The PDK used here is ASAP7 with modified .lib files: the timing, capacitance and power values were changed, while the .lef, .gds and wire RC files are unchanged. All results below are for the modified .lib, and differ from what the original PDK gives.

<file path="src/rtl/comparator_pkg.sv">
// Shared definitions for the serial magnitude comparator: FSM encoding and counter sizing.
package comparator_pkg;

  typedef enum logic [1:0] {
    ST_IDLE = 2'd0,
    ST_SCAN = 2'd1,
    ST_DONE = 2'd2
  } state_e;

  // Slice-index counter width; never narrower than one bit.
  function automatic int unsigned cnt_width(input int unsigned n);
    if (n <= 1) return 1;
    return $clog2(n);
  endfunction

endpackage

</file>
<file path="src/rtl/slice_compare.sv">
// Combinational SLICE-bit unsigned compare: per-bit XNOR equality plus MSB-first magnitude chain.
module slice_compare #(
  parameter int unsigned SLICE = 2
) (
  input  logic [SLICE-1:0] sa,
  input  logic [SLICE-1:0] sb,
  output logic             s_eq,
  output logic             s_gt
);

  logic [SLICE-1:0] bit_eq;

  assign bit_eq = ~(sa ^ sb);

  always_comb begin
    logic higher_eq;
    higher_eq = 1'b1;
    s_gt      = 1'b0;
    // The first differing bit from the top decides the magnitude.
    for (int i = SLICE - 1; i >= 0; i--) begin
      s_gt      = s_gt | (higher_eq & sa[i] & ~sb[i]);
      higher_eq = higher_eq & bit_eq[i];
    end
    s_eq = higher_eq;
  end

endmodule

</file>
<file path="src/rtl/serial_magnitude_comparator.sv">
// Slice-serial MSB-first magnitude comparator with early exit and start/busy/done handshake.
// Define SERIAL_CMP_SIGNED_EN to compare operands as two's complement.
module serial_magnitude_comparator
  import comparator_pkg::*;
#(
  parameter int unsigned WIDTH = 8,
  parameter int unsigned SLICE = 2
) (
  input  logic             clk,
  input  logic             reset,
  input  logic             start,
  input  logic [WIDTH-1:0] a,
  input  logic [WIDTH-1:0] b,
  output logic             busy,
  output logic             done,
  output logic             eq,
  output logic             gt,
  output logic             lt,
  output logic [WIDTH-1:0] eq_mask
);

  localparam int unsigned NSLICE = WIDTH / SLICE;
  localparam int unsigned IDX_W  = cnt_width(NSLICE);

  state_e             state_q;
  logic [WIDTH-1:0]   a_q, b_q;
  logic [IDX_W-1:0]   idx_q;
  logic               busy_q, done_q, eq_q, gt_q, lt_q;
  logic [WIDTH-1:0]   mask_q;

  logic [SLICE-1:0]   sa, sb;
  logic               s_eq, s_gt;

  always_comb begin
    sa = a_q[idx_q * SLICE +: SLICE];
    sb = b_q[idx_q * SLICE +: SLICE];
`ifdef SERIAL_CMP_SIGNED_EN
    // Flipping the sign bits maps two's complement order onto unsigned order.
    if (idx_q == IDX_W'(NSLICE - 1)) begin
      sa[SLICE-1] = ~sa[SLICE-1];
      sb[SLICE-1] = ~sb[SLICE-1];
    end
`endif
  end

  slice_compare #(
    .SLICE(SLICE)
  ) u_slice_compare (
    .sa  (sa),
    .sb  (sb),
    .s_eq(s_eq),
    .s_gt(s_gt)
  );

  always_ff @(posedge clk) begin
    if (reset) begin
      state_q <= ST_IDLE;
      a_q     <= '0;
      b_q     <= '0;
      idx_q   <= '0;
      busy_q  <= 1'b0;
      done_q  <= 1'b0;
      eq_q    <= 1'b0;
      gt_q    <= 1'b0;
      lt_q    <= 1'b0;
      mask_q  <= '0;
    end else begin
      done_q <= 1'b0;
      case (state_q)
        ST_IDLE: begin
          if (start) begin
            a_q     <= a;
            b_q     <= b;
            idx_q   <= IDX_W'(NSLICE - 1);
            eq_q    <= 1'b0;
            gt_q    <= 1'b0;
            lt_q    <= 1'b0;
            mask_q  <= ~(a ^ b);
            busy_q  <= 1'b1;
            state_q <= ST_SCAN;
          end
        end
        ST_SCAN: begin
          if (!s_eq) begin
            gt_q    <= s_gt;
            lt_q    <= ~s_gt;
            busy_q  <= 1'b0;
            state_q <= ST_DONE;
          end else if (idx_q == '0) begin
            eq_q    <= 1'b1;
            busy_q  <= 1'b0;
            state_q <= ST_DONE;
          end else begin
            idx_q <= idx_q - 1'b1;
          end
        end
        ST_DONE: begin
          done_q  <= 1'b1;
          state_q <= ST_IDLE;
        end
        default: state_q <= ST_IDLE;
      endcase
    end
  end

  assign busy    = busy_q;
  assign done    = done_q;
  assign eq      = eq_q;
  assign gt      = gt_q;
  assign lt      = lt_q;
  assign eq_mask = mask_q;

endmodule
</file>
<file path="config.mk">
export PLATFORM = asap7
export DESIGN_NAME = serial_magnitude_comparator
export DESIGN_NICKNAME = d
export VERILOG_FILES = /design/src/rtl/comparator_pkg.sv /design/src/rtl/slice_compare.sv /design/src/rtl/serial_magnitude_comparator.sv
export SDC_FILE = /design/constraint.sdc
export NUM_CORES = 1
export LEC_CHECK = 0
export BC_NLDM_LIB_FILES = /design/modified/asap7sc7p5t_AO_RVT_FF_nldm_211120.lib /design/modified/asap7sc7p5t_INVBUF_RVT_FF_nldm_220122.lib /design/modified/asap7sc7p5t_OA_RVT_FF_nldm_211120.lib /design/modified/asap7sc7p5t_SIMPLE_RVT_FF_nldm_211120.lib /design/modified/asap7sc7p5t_SEQ_RVT_FF_nldm_220123.lib
export BUFFER_PORTS_ARGS = -buffer_cell BUFx2_ASAP7_75t_R
export CORE_ASPECT_RATIO = 0.7
export CORE_UTILIZATION = 55
export CORNER = BC
export DETAILED_ROUTE_END_ITERATION = 8
export PLACE_DENSITY_LB_ADDON = 0.12
export SLEW_MARGIN = 20
export SYNTH_ARGS = -nofsm -noshare
export SYNTH_HDL_FRONTEND = slang
export SYNTH_SLANG_ARGS = --single-unit
</file>
<file path="constraint.sdc">
# times in ps, capacitances in fF
create_clock -name clk -period 250 [get_ports clk]
set_clock_uncertainty 15 [all_clocks]
set_input_delay 50 -clock clk [delete_from_list [all_inputs] [get_ports clk]]
set_output_delay 50 -clock clk [all_outputs]
set_load 5 [all_outputs]
</file>
<file path="asap7_excerpts/config.mk">
# Excerpt of asap7/config.mk
# The design's config.mk overrides what is set with ?=.
export DONT_USE_CELLS          = *x1p*_ASAP7* *xp*_ASAP7*
export DONT_USE_CELLS          += SDF* ICG*
export IO_PLACER_H             ?= M4
export IO_PLACER_V             ?= M5
export PLACE_DENSITY ?= 0.60
export MIN_ROUTING_LAYER       ?= M2
export MIN_CLK_ROUTING_LAYER   ?= M4
export MAX_ROUTING_LAYER       ?= M7
</file>
<file path="asap7_excerpts/tech.lef">
# Excerpt of asap7/lef/asap7_tech_1x_201209.lef
LAYER M2
  TYPE ROUTING ;
  DIRECTION HORIZONTAL ;
  WIDTH 0.018 ;
  PITCH 0.045 0.036 ;
END M2
LAYER M3
  TYPE ROUTING ;
  DIRECTION VERTICAL ;
  PITCH 0.036 ;
  WIDTH 0.018 ;
END M3
LAYER M4
  TYPE ROUTING ;
  DIRECTION HORIZONTAL ;
  PITCH 0.048 ;
  WIDTH 0.024 ;
END M4
LAYER M5
  TYPE ROUTING ;
  DIRECTION VERTICAL ;
  PITCH 0.048 ;
  WIDTH 0.024 ;
END M5
LAYER M6
  TYPE ROUTING ;
  DIRECTION HORIZONTAL ;
  PITCH 0.064 ;
  WIDTH 0.032 ;
END M6
LAYER M7
  TYPE ROUTING ;
  DIRECTION VERTICAL ;
  PITCH 0.064 ;
  WIDTH 0.032 ;
  TYPE ROUTING ;
  DIRECTION VERTICAL ;
END M7
# Excerpt of asap7/lef/asap7sc7p5t_28_R_1x_220121a.lef
SITE asap7sc7p5t
  CLASS CORE ;
  SIZE 0.054 BY 0.270 ;
END asap7sc7p5t
</file>
<file path="asap7_excerpts/setRC.tcl">
# Excerpt of asap7/setRC.tcl
# Resistance in kohm and capacitance in fF, per um of wire. Final timing uses extracted values instead.
set_layer_rc -layer M2 -resistance 4.62311E-02 -capacitance 1.84542E-01
set_layer_rc -layer M3 -resistance 3.63251E-02 -capacitance 1.53955E-01
set_layer_rc -layer M4 -resistance 2.03083E-02 -capacitance 1.89434E-01
set_layer_rc -layer M5 -resistance 1.93005E-02 -capacitance 1.71593E-01
set_layer_rc -layer M6 -resistance 1.18619E-02 -capacitance 1.76146E-01
set_layer_rc -layer M7 -resistance 1.25311E-02 -capacitance 1.47030E-01
set_wire_rc -signal -resistance 3.23151E-02 -capacitance 1.73323E-01
set_wire_rc -clock -resistance 5.13971E-02 -capacitance 1.44549E-01
</file>
<file path="asap7_excerpts/modified/cells.lib">
/* modified .lib: these are not the original PDK's values */
/* Excerpt of the modified library that the flow read. It holds, for a selection of cell families,
   the type with the most instances after synthesis of the first run. It also covers part of the
   worst setup path after synthesis of the first run. Some of that path's arcs have their delay
   table, with only the index points near the path's slews and loads. Where several tables fit an
   arc's edges, the slowest sets its delay; tables that set no delay on this path are left out. The
   other tables are samples, cut to their first index points. Units and nominal conditions, the same
   in each file, are given once. Other cells, attributes and tables are omitted. */
/* /design/modified/asap7sc7p5t_AO_RVT_FF_nldm_211120.lib (modified) */
library (asap7sc7p5t_AO_RVT_FF_nldm_211120) {
  delay_model : table_lookup;
  capacitive_load_unit (1,ff);
  leakage_power_unit : "1pW";
  time_unit : "1ps";
  voltage_unit : "1V";
  nom_voltage : 0.77;
  lu_table_template (delay_template_7x7_x1) {
    variable_1 : input_net_transition;
    variable_2 : total_output_net_capacitance;
  }
  cell (AO211x2_ASAP7_75t_R) {
    area : 0.23328;
    leakage_power () {
      value : 225.772;
    }
    pin (Y) {
      direction : output;
      function : "(A1 * A2) + (B) + (C)";
    }
    pin (A1) {
      direction : input;
      capacitance : 1.05898;
    }
    pin (A2) {
      direction : input;
      capacitance : 1.00349;
    }
    pin (B) {
      direction : input;
      capacitance : 0.958011;
    }
    pin (C) {
      direction : input;
      capacitance : 1.00071;
    }
  }
  cell (AO31x2_ASAP7_75t_R) {
    area : 0.23328;
    pin (Y) {
      direction : output;
      function : "(A1 * A2 * A3) + (B)";
      timing () {
        related_pin : "B";
        timing_sense : positive_unate;
        timing_type : combinational;
        when : "(A1 * A2 * !A3)";
        cell_rise (delay_template_7x7_x1) {
          index_1 ("10, 20, 40");
          index_2 ("1.44, 2.88");
          values ( \
            "18.3478, 21.0682", \
            "21.2047, 23.9815", \
            "25.9395, 28.8058" \
          );
        }
      }
    }
    pin (A1) {
      direction : input;
      capacitance : 1.31081;
    }
    pin (A2) {
      direction : input;
      capacitance : 1.22713;
    }
    pin (A3) {
      direction : input;
      capacitance : 1.21646;
    }
    pin (B) {
      direction : input;
      capacitance : 1.05573;
    }
  }
}
/* /design/modified/asap7sc7p5t_INVBUF_RVT_FF_nldm_220122.lib (modified) */
library (asap7sc7p5t_INVBUF_RVT_FF_nldm_211120) {
  lu_table_template (delay_template_7x7_x1) {
    variable_1 : input_net_transition;
    variable_2 : total_output_net_capacitance;
  }
  power_lut_template (power_template_7x7_x1) {
    variable_1 : input_transition_time;
    variable_2 : total_output_net_capacitance;
  }
  cell (BUFx2_ASAP7_75t_R) {
    area : 0.0729;
    leakage_power () {
      value : 111.333;
    }
    pin (Y) {
      direction : output;
      function : "A";
      internal_power () {
        related_pin : "A";
        rise_power (power_template_7x7_x1) {
          index_1 ("5, 10");
          index_2 ("1.44, 2.88, 5.76");
          values ( \
            "0.401046, 0.419348, 0.438774", \
            "0.389042, 0.404978, 0.423471" \
          );
        }
      }
    }
    pin (A) {
      direction : input;
      capacitance : 0.571272;
    }
  }
  cell (BUFx6f_ASAP7_75t_R) {
    area : 0.1458;
    pin (Y) {
      direction : output;
      function : "A";
      timing () {
        related_pin : "A";
        timing_sense : positive_unate;
        timing_type : combinational;
        cell_rise (delay_template_7x7_x1) {
          index_1 ("10, 20, 40");
          index_2 ("5.76, 11.52");
          values ( \
            "13.723, 16.4894", \
            "16.1501, 18.9285", \
            "19.4951, 22.3431" \
          );
        }
      }
    }
    pin (A) {
      direction : input;
      capacitance : 1.31983;
    }
  }
  cell (INVx1_ASAP7_75t_R) {
    area : 0.04374;
    leakage_power () {
      value : 52.1859;
    }
    pin (Y) {
      direction : output;
      function : "!A";
      timing () {
        related_pin : "A";
        timing_sense : negative_unate;
        timing_type : combinational;
        cell_rise (delay_template_7x7_x1) {
          index_1 ("5, 10");
          index_2 ("0.72, 1.44, 2.88");
          values ( \
            "3.08884, 4.26332, 6.56316", \
            "3.96784, 5.26345, 7.55292" \
          );
        }
      }
    }
    pin (A) {
      direction : input;
      capacitance : 0.533298;
    }
  }
}
/* /design/modified/asap7sc7p5t_OA_RVT_FF_nldm_211120.lib (modified) */
library (asap7sc7p5t_OA_RVT_FF_nldm_211120) {
  lu_table_template (delay_template_7x7_x1) {
    variable_1 : input_net_transition;
    variable_2 : total_output_net_capacitance;
  }
  power_lut_template (power_template_7x7_x1) {
    variable_1 : input_transition_time;
    variable_2 : total_output_net_capacitance;
  }
  cell (OA211x2_ASAP7_75t_R) {
    area : 0.11664;
    leakage_power () {
      value : 124.153;
    }
    pin (Y) {
      direction : output;
      function : "(A1 * B * C) + (A2 * B * C)";
      timing () {
        related_pin : "A1";
        timing_sense : positive_unate;
        timing_type : combinational;
        cell_rise (delay_template_7x7_x1) {
          index_1 ("5, 10, 20");
          index_2 ("1.44, 2.88, 5.76");
          values ( \
            "14.1321, 16.2378, 19.7155", \
            "15.1685, 17.2043, 20.6988", \
            "17.1638, 19.2491, 22.7304" \
          );
        }
      }
      internal_power () {
        related_pin : "C";
        when : "(!A1 * A2 * B)";
        rise_power (power_template_7x7_x1) {
          index_1 ("5, 10");
          index_2 ("1.44, 2.88");
          values ( \
            "0.312014, 0.32017", \
            "0.30912, 0.317001" \
          );
        }
      }
    }
    pin (A1) {
      direction : input;
      capacitance : 0.367993;
    }
    pin (A2) {
      direction : input;
      capacitance : 0.387885;
    }
    pin (B) {
      direction : input;
      capacitance : 0.297172;
    }
    pin (C) {
      direction : input;
      capacitance : 0.304137;
    }
  }
}
/* /design/modified/asap7sc7p5t_SIMPLE_RVT_FF_nldm_211120.lib (modified) */
library (asap7sc7p5t_SIMPLE_RVT_FF_nldm_250407) {
  lu_table_template (delay_template_7x7) {
    variable_1 : input_net_transition;
    variable_2 : total_output_net_capacitance;
  }
  cell (AND2x2_ASAP7_75t_R) {
    area : 0.08748;
    cell_leakage_power : 182.779;
    leakage_power () {
      value : 182.779;
    }
    pin (Y) {
      direction : output;
      function : "(A * B)";
    }
    pin (A) {
      direction : input;
      capacitance : 0.486353;
    }
    pin (B) {
      direction : input;
      capacitance : 0.496229;
    }
  }
  cell (AND5x1_ASAP7_75t_R) {
    area : 0.11664;
    pin (Y) {
      direction : output;
      function : "(A * B * C * D * E)";
      timing () {
        related_pin : "E";
        timing_sense : positive_unate;
        timing_type : combinational;
        cell_rise (delay_template_7x7) {
          index_1 ("5, 10, 20");
          index_2 ("5.76, 11.52, 23.04");
          values ( \
            "46.2858, 63.3129, 95.919", \
            "46.97, 63.9954, 96.6092", \
            "48.053, 65.0775, 97.6969" \
          );
        }
      }
    }
    pin (A) {
      direction : input;
      capacitance : 0.486572;
    }
    pin (B) {
      direction : input;
      capacitance : 0.448094;
    }
    pin (C) {
      direction : input;
      capacitance : 0.446878;
    }
    pin (D) {
      direction : input;
      capacitance : 0.446601;
    }
    pin (E) {
      direction : input;
      capacitance : 0.481948;
    }
  }
  cell (MAJx2_ASAP7_75t_R) {
    area : 0.13122;
    cell_leakage_power : 272.709;
    leakage_power () {
      value : 272.709;
    }
    pin (Y) {
      direction : output;
      function : "(A * B) + (A * C) + (B * C)";
      timing () {
        related_pin : "C";
        timing_sense : positive_unate;
        timing_type : combinational;
        when : "(A * !B)";
        cell_rise (delay_template_7x7) {
          index_1 ("5, 10, 20");
          index_2 ("1.44, 2.88, 5.76");
          values ( \
            "11.6645, 13.4245, 16.4275", \
            "12.409, 14.1679, 17.1737", \
            "13.7168, 15.4782, 18.4824" \
          );
        }
      }
    }
    pin (A) {
      direction : input;
      capacitance : 0.633685;
    }
    pin (B) {
      direction : input;
      capacitance : 1.20067;
    }
    pin (C) {
      direction : input;
      capacitance : 1.03398;
    }
  }
  cell (NAND2x1_ASAP7_75t_R) {
    area : 0.08748;
    cell_leakage_power : 121.218;
    leakage_power () {
      value : 121.218;
    }
    pin (Y) {
      direction : output;
      function : "(!A) + (!B)";
      timing () {
        related_pin : "A";
        timing_sense : negative_unate;
        timing_type : combinational;
        cell_rise (delay_template_7x7) {
          index_1 ("5, 10, 20");
          index_2 ("0.72, 1.44");
          values ( \
            "5.04071, 6.34218", \
            "6.10609, 7.41533", \
            "7.9913, 9.54908" \
          );
        }
      }
    }
    pin (A) {
      direction : input;
      capacitance : 0.884764;
    }
    pin (B) {
      direction : input;
      capacitance : 0.886051;
    }
  }
  cell (NOR2x1_ASAP7_75t_R) {
    area : 0.08748;
    cell_leakage_power : 98.168;
    leakage_power () {
      value : 98.168;
    }
    pin (Y) {
      direction : output;
      function : "(!A * !B)";
      timing () {
        related_pin : "A";
        timing_sense : negative_unate;
        timing_type : combinational;
        cell_rise (delay_template_7x7) {
          index_1 ("5, 10");
          index_2 ("0.72, 1.44");
          values ( \
            "7.20765, 9.21438", \
            "8.5023, 10.5731" \
          );
        }
      }
    }
    pin (A) {
      direction : input;
      capacitance : 1.05676;
    }
    pin (B) {
      direction : input;
      capacitance : 1.07106;
    }
  }
  cell (OR3x1_ASAP7_75t_R) {
    area : 0.08748;
    cell_leakage_power : 163.815;
    leakage_power () {
      value : 163.815;
    }
    pin (Y) {
      direction : output;
      function : "(A) + (B) + (C)";
      timing () {
        related_pin : "A";
        timing_sense : positive_unate;
        timing_type : combinational;
        cell_rise (delay_template_7x7) {
          index_1 ("5, 10, 20");
          index_2 ("0.72, 1.44, 2.88");
          values ( \
            "7.98842, 9.65288, 12.7726", \
            "9.11376, 10.7803, 13.9061", \
            "10.6509, 12.3414, 15.51" \
          );
        }
      }
    }
    pin (A) {
      direction : input;
      capacitance : 0.607936;
    }
    pin (B) {
      direction : input;
      capacitance : 0.570264;
    }
    pin (C) {
      direction : input;
      capacitance : 0.601029;
    }
  }
  cell (XNOR2x2_ASAP7_75t_R) {
    area : 0.16038;
    cell_leakage_power : 185.238;
    leakage_power () {
      value : 185.238;
    }
    pin (Y) {
      direction : output;
      function : "(A * B) + (!A * !B)";
      timing () {
        related_pin : "A";
        timing_sense : non_unate;
        timing_type : combinational;
        cell_rise (delay_template_7x7) {
          index_1 ("5, 10, 20");
          index_2 ("1.44, 2.88");
          values ( \
            "18.2471, 20.2424", \
            "19.2638, 21.2639", \
            "21.0434, 23.0409" \
          );
        }
      }
    }
    pin (A) {
      direction : input;
      capacitance : 1.03895;
    }
    pin (B) {
      direction : input;
      capacitance : 0.973766;
    }
  }
}
/* /design/modified/asap7sc7p5t_SEQ_RVT_FF_nldm_220123.lib (modified) */
library (asap7sc7p5t_SEQ_RVT_FF_nldm_220123) {
  lu_table_template (delay_template_7x7) {
    variable_1 : input_net_transition;
    variable_2 : total_output_net_capacitance;
  }
  power_lut_template (passive_power_template_7x1) {
    variable_1 : input_transition_time;
  }
  cell (DFFHQNx1_ASAP7_75t_R) {
    area : 0.2916;
    leakage_power () {
      value : 313.452;
    }
    pin (QN) {
      direction : output;
      function : "IQN";
      timing () {
        related_pin : "CLK";
        timing_sense : non_unate;
        timing_type : rising_edge;
        cell_rise (delay_template_7x7) {
          index_1 ("5, 10, 20");
          index_2 ("1.44, 2.88");
          values ( \
            "35.9736, 41.2569", \
            "37.4607, 42.75", \
            "39.9883, 45.2706" \
          );
        }
      }
    }
    pin (CLK) {
      direction : input;
      capacitance : 0.386287;
      internal_power () {
        when : "(!D * !QN)";
        fall_power (passive_power_template_7x1) {
          index_1 ("5, 10, 20");
          values ( \
            "0.846728, 0.839893, 0.83381" \
          );
        }
      }
    }
    pin (D) {
      direction : input;
      capacitance : 0.459799;
    }
    ff (IQN,IQNN) {
      clocked_on : "CLK";
      next_state : "!D";
    }
  }
}
</file>
The following results are with the modified .lib, not the original.
* Cells and area after synthesis of the first run, for the excerpt's cell types
Cells by type:
- DFFHQNx1 | number 33, total area 9.623 sq um
- BUFx2 | number 33, total area 2.406 sq um
- OA211x2 | number 27, total area 3.149 sq um
- NAND2x1 | number 23, total area 2.012 sq um
- INVx1 | number 19, total area 0.831 sq um
- OR3x1 | number 9, total area 0.787 sq um
- AO211x2 | number 8, total area 1.866 sq um
- XNOR2x2 | number 8, total area 1.283 sq um
- AND2x2 | number 8, total area 0.700 sq um
- BUFx6f | number 2, total area 0.292 sq um
- NOR2x1 | number 2, total area 0.175 sq um
- AO31x2 | number 1, total area 0.233 sq um
- MAJx2 | number 1, total area 0.131 sq um
- AND5x1 | number 1, total area 0.117 sq um
- types not in the excerpt (15) | number 27, total area 3.251 sq um
- total | number 202, total area 26.856 sq um

* Cell delays on the worst setup path before layout of the first run
No wires, ideal clock.
Start of the path: path kind register -> register, clock arrival at the launching flip-flop 0.0 ps
Arc by arc:
- DFFHQNx1 | timing arc CLK->QN, transitions rise->rise, input transition 0.0 ps, fanout 2, output load 1.85 fF, arc delay 36.0 ps, arrival at the output 36.0 ps
- BUFx6f | timing arc A->Y, transitions rise->rise, input transition 19.2 ps, fanout 10, output load 6.27 fF, arc delay 16.2 ps, arrival at the output 52.2 ps
- AND2x4 | timing arc B->Y, transitions rise->rise, input transition 9.4 ps, fanout 1, output load 0.94 fF, arc delay 14.6 ps, arrival at the output 66.8 ps
- AO211x2 | timing arc B->Y, transitions rise->rise, input transition 6.1 ps, fanout 3, output load 2.38 fF, arc delay 19.0 ps, arrival at the output 85.8 ps
- AO221x2 | timing arc A1->Y, transitions rise->rise, input transition 12.1 ps, fanout 3, output load 2.44 fF, arc delay 27.3 ps, arrival at the output 113.1 ps
- MAJx2 | timing arc C->Y, transitions rise->rise, input transition 13.7 ps, fanout 1, output load 0.48 fF, arc delay 11.7 ps, arrival at the output 124.8 ps
- AND5x1 | timing arc E->Y, transitions rise->rise, input transition 4.3 ps, fanout 1, output load 1.06 fF, arc delay 32.3 ps, arrival at the output 157.1 ps
- AO31x2 | timing arc B->Y, transitions rise->rise, input transition 15.3 ps, fanout 1, output load 0.46 fF, arc delay 18.0 ps, arrival at the output 175.0 ps
End of the path: arrival 175.0 ps, required time 220.4 ps, slack 45.3 ps

The following results are with the modified .lib, not the original.
==> results.cfg, run 1 <==
[clocking]
root_buffer = BUFx2
postCtsSetupBuffers = 0
cts_buffers = 5
clock_latency_ps = 35
tritoncts = done
cts.clk_slew.worst_paths_ps = 21
post_cts_resized = 0
cts.sinks = 33
clockBufferDepth = 2
cts_hold_buf = 0
cts-htree-levels = 2

[worst_hold_path]
min_path_type = in -> reg

[worst_setup_path]
cp_num_buf_inv = 1
cp_top_family = compound AO/OA/AOI/OAI gates
rrSetupSlack_ps = 31
worstPathMaxFanout = 12
worstPathCellList = INVx1 > AO211x2 > AO221x2 > MAJx2 > AND5x1 > AO31x2
crit_path_end_kind = flop
crit_required_ps = 263
cpPeakStageDelay_ps = 48
critical_path_class = reg -> reg
arrival_ps = 232
critPathLaunchType = flop
cp_slowest_cell = DFFHQNx1

[detailed_routing]
vias = 1686
drc = 0
m4WireLength_um = 38
wl_per_cell_um = 1.77
vias_per_cell = 6.80
wl_m3_um = 197
wirelength_um = 439
wl_m2_um = 183
firstDrtPassIters = 3
postRouteAntennaNets = 0
drtIter0Drc = 60

[floorplanning]
initial_core_util = 0.570
die_y_um = 7.85
dieArea_sq_um = 81.2
die_x_um = 10.4
num_rows = 21
core_sq_um = 47.2
io_pins = 32

[finish]
area_growth_pct = 6.24
utilization = 0.605
layoutNonFillerInstCount = 248
diodes = 0
nets = 224
stdcell_area_sq_um = 28.5
drive_gt1_frac = 0.500

[flow_run]
drv_cap = 0

[synth]
synth_top_area_share = 0.358
synth_fa_ha_area_frac = 0.00489
synth_seq_cells = 33
synth-compound-area-share = 0.276
synth_cell_types = 29
syn-num-nets = 221
syn_avg_cell_area_sq_um = 0.133
synth.top_cells.by_count = 33 x BUFx2, 33 x DFFHQNx1, 27 x OA211x2, 23 x NAND2x1, 19 x INVx1
synth_area_sq_um = 26.9
yosysTopAreaCell = DFFHQNx1
synthArstFlopShare = 0
synthTopCellsByArea = DFFHQNx1 36%, OA211x2 12%, BUFx2 9.0%
synth_warnings = 1
synth_comb_area_leader = compound AO/OA/AOI/OAI gates
synth_xor_area_frac = 0.0478
ys.flop_type = DFFHQNx1
yosysSeqAreaShare = 0.358
syn_inst = 202
synth-simple-area-share = 0.173

[timing]
fin_tns_setup_ps = 0
hold_ws_ps = 7.03
min_period_ps = 219
worst_pin_slew_ps = 62.9
clock.fmax_mhz = 4570
hold_viol_final = 0
maxSlewViolCount = 0
grt_setup_unrepaired = false
finalSetupViolations = 0
timing.final.crit_share = 0.875
slew_headroom = 0.804
setup_ws_ps = 31.2

[global_route]
grt_pass1_wl_um = 737
grt_usage = 0.0720
grt_pass1_vias = 1646
globalRouteOverflowTotal = 0
grt_max_degree = 33

[power_and_ir_drop]
leakagePower_nw = 29.6
power_density_nw_per_um2 = 34600
vdd_drop_max_uv = 11700
p_total_mw = 0.987

[run_status]
status = finished clean

[placement]
dp_hpwl_um = 326
postPlaceCellArea_sq_um = 27.6
place_congestion = 0.539
port_buffers = 31
dpl_worst_slack_ps = 30.0
dp.cells = 240
## final cells by class
| type | instances | area (sq um) |
|---|---|---|
| tap | 42 | 1.22 |
| sequential | 33 | 9.62 |
| inverter | 19 | 0.831 |
| clock inverter | 2 | 0.146 |
| timing repair buffer | 33 | 2.43 |
| multi-input combinational | 113 | 13.5 |
| fill | 264 | 18.6 |
| clock buffer | 6 | 0.802 |
## layer usage
metal / track usage / part of all wire / vias up
M2: 0.156 / 0.42 / 891
M5: 0.0263 / 0.043 / 0
M7: 0 / 0 / -
M1: - / - / 675
M4: 0.0387 / 0.087 / 22
M3: 0.134 / 0.45 / 98
M6: 0 / 0 / 0
## kinds of logic (layout without fill, tap and decap cells)
kind of cell,Yosys count,after routing
compound gates,53,53
xor+xnor,8,8
fa+ha+maj,1,1
buf+inv,56,60
flops,33,33
simple gates,51,51
## power by group
| part | leakage [nW] | switching [mW] | internal, mW | total [mW] |
|---|---|---|---|---|
| clock network | 1.02 | 0.0638 | 0.150 | 0.214 |
| registers | 11.1 | 0.0329 | 0.314 | 0.347 |
| logic | 17.5 | 0.186 | 0.240 | 0.426 |
| total | 29.6 | 0.283 | 0.705 | 0.987 |
## worst register-to-register path: stages (launching register included)
cell and delay [ps]:
DFFHQNx1 48, INVx1 27, AO211x2 31, AO221x2 29, MAJx2 12, AND5x1 32
AO31x2 18
## flip-flops by register name, indices dropped and copies added, names as in the netlist
register and flops:
done 1, eq 1, eq_mask 8, b_q 8, busy 1, a_q 8
idx_q 2, gt 1, lt 1, state_q 2
## worst paths after layout
check	startpoint	endpoint	cells past startpoint
min	reset	eq	2
max reg2reg	idx_q[0]	lt	6
max	idx_q[0]	lt	6
min reg2reg	eq	eq	1
## placed cells by master (no fill, tap or decap), drive strengths merged
master  instances
MAJ             1
AND5            1
AO21            4
OR3             9
OA21            3
NAND2          23
AOI211          3
OA211          27
AOI22           2
AO33            1
AOI21           1
OAI21           1
INV            21
AO31            1
AND4            2
AND2           10
BUF            39
NOR2            2
DFFHQN         33
OAI22           1
AO211           8
AO221           1
XNOR2           8
OR2             1
AND3            3
Note: power is estimated with default switching activity, not from simulation.
==> run 2: changes to the inputs <==
ABC_AREA = 1   (was unset)
The following results are with the modified .lib, not the original.
==> results.cfg, run 2 <==
[run_status]
status = finished clean

[worst_setup_path]
rrSetupSlack_ps = 63
worstPathMaxFanout = 9
crit_required_ps = 262
critPathLaunchType = flop
r2r_start = idx_q[0]
rr_worst_depth = 11
crit_path_end_kind = flop
arrival_ps = 199
critical_path_class = reg -> reg
r2r_end = state_q[0]

[power_and_ir_drop]
vdd_drop_max_uv = 6680
power_density_nw_per_um2 = 22700
leakagePower_nw = 34.9

[finish]
multi_input_area_sq_um = 16.1
final_cell_mix = 70 x NAND2x1, 46 x INVx1, 36 x BUFx2, 33 x DFFHQNx1, 28 x AO21x1
diodes = 0
layout_commonest_cell = NAND2x1
nets = 298
num-fill-cells = 306
drive_gt1_frac = 0.251
utilization = 0.634
area_growth_pct = 11.6
layoutNonFillerInstCount = 323
regArea_sq_um = 9.62

[clocking]
cts_buffers = 5
cts_hold_buf = 0
clockBufferDepth = 2
cts.sinks = 33
clock_latency_ps = 34
postCtsSetupBuffers = 0
cts.clk_slew.worst_paths_ps = 19
post_cts_resized = 0
tritoncts = done
root_buffer = BUFx2
cts-htree-levels = 2

[floorplanning]
io_pins = 32
die_x_um = 10.7
initial_core_util = 0.569
dieArea_sq_um = 87.1
num_rows = 22
die_y_um = 8.11
core_sq_um = 51.6

[detailed_routing]
m4WireLength_um = 36
vias_per_cell = 5.77
wirelength_um = 445
vias = 1863
wl_m2_um = 214
drtIter0Drc = 27
wl_per_cell_um = 1.38
postRouteAntennaNets = 0
firstDrtPassIters = 3
drc = 0
dr.max_layer_used = M5
wl_m3_um = 177

[timing]
min_period_ps = 187
clock.fmax_mhz = 5360
worst_pin_slew_ps = 90.6
grt_setup_unrepaired = false
hold_viol_final = 0
fin_tns_setup_ps = 0
maxSlewViolCount = 0
setup_ws_ps = 63.4
slew_headroom = 0.717
finalSetupViolations = 0
timing.final.crit_share = 0.747

[placement]
dp.cells = 316
port_buffers = 31
place_congestion = 0.515
dp_hpwl_um = 356
dpl_worst_slack_ps = 60.4

[synth]
synth_warnings = 1
synth_area_sq_um = 29.4
synthTopCellsByArea = DFFHQNx1 33%, NAND2x1 21%, NAND3x1 9.8%
syn_inst = 247
syn_avg_cell_area_sq_um = 0.119
yosysSeqAreaShare = 0.328
yosysTopAreaCell = DFFHQNx1
synth_cell_types = 18
synth_fa_ha_area_frac = 0
synth.top_cells.by_count = 70 x NAND2x1, 46 x INVx1, 33 x DFFHQNx1, 28 x AO21x1, 18 x NAND3x1
yosysMostFrequentCell = NAND2x1
synth_comb_area_leader = simple AND/OR/NAND/NOR gates
synth_xor_area_frac = 0.0437
synth_top_area_share = 0.328
synth-simple-area-share = 0.362
ys.flop_type = DFFHQNx1
synth-compound-area-share = 0.143
synthArstFlopShare = 0
syn-num-nets = 266
synth_seq_cells = 33

[global_route]
grt_max_degree = 25
grt_pass1_wl_um = 754
grt_pass1_vias = 1788
grt_usage = 0.0683
globalRouteOverflowTotal = 0

[worst_hold_path]
holdPathStages = 3
hold_end = a_q[2]
hp-start = a[2]
min_path_type = in -> reg

[flow_run]
drv_cap = 0
==> run 2: worst max path at each step <==
| stage | start | end | slack, ps | depth (start not counted) |
|---|---|---|---|---|
| 2_1_floorplan | idx_q[0] | state_q[0] | 88 | 11 |
| 3_3_place_gp | idx_q[0] | state_q[0] | 63 | 11 |
| 3_5_place_dp | idx_q[0] | state_q[0] | 60 | 11 |
| 4_1_cts | idx_q[0] | state_q[0] | 63 | 11 |
| 5_1_grt | idx_q[0] | state_q[0] | 55 | 11 |
| 6_report | idx_q[0] | state_q[0] | 63 | 11 |
==> run 2: per-layer routing <==
layer / global-route usage / vias to the layer above
M7: 0 / -
M6: 0 / 0
M3: 0.109 / 70
M1: - / 806
M5: 0.0209 / 0
M2: 0.175 / 965
M4: 0.0347 / 22
==> run 2: metrics by stage <==
| stage | hold slack [ps] | total power, mW | area, sq um |
|---|---|---|---|
| final | 10.1 | 0.744 | 32.8 |
| after global routing | 8.14 | 0.768 | 32.8 |
| after CTS | 9.21 | 0.748 | 32.8 |
| after detailed placement | 16.9 | 0.628 | 32.2 |
| after global placement | 16.9 | 0.626 | 32.2 |
| after floorplan | 15.7 | 0.594 | 29.4 |
==> run 2: layout make-up <==
class                   count  area share
repair buffers             34      0.0770
clock buffers               6      0.0147
well taps                  44      0.0392
inverters                  56      0.0810
clock inverters             1     0.00223
multi-input cells         149       0.492
flip-flops and latches     33       0.294
==> run 2: critical path: stages, from the launching register on <==
cell and delay [ps]:
DFFHQNx1 60, BUFx3 26, NAND2x2 6, NAND3x1 6, NAND2x2 8, INVx4 4, NAND2x2 4, NAND2x2 5
OAI21x1 19, NAND2x2 7, OR2x2 14, INVx3 2
==> run 2: cells by family after synthesis <==
group / Yosys count
buf+inv: 65
compound gates: 41
simple gates: 100
flops: 33
xor+xnor: 8
==> run 2: report_power, final <==
group | switching, mW | internal (mW) | leakage [nW]
clock | 0.0569 | 0.0689 | 0.468
sequential | 0.0207 | 0.273 | 11.1
combinational | 0.169 | 0.155 | 23.3
total | 0.247 | 0.497 | 34.9
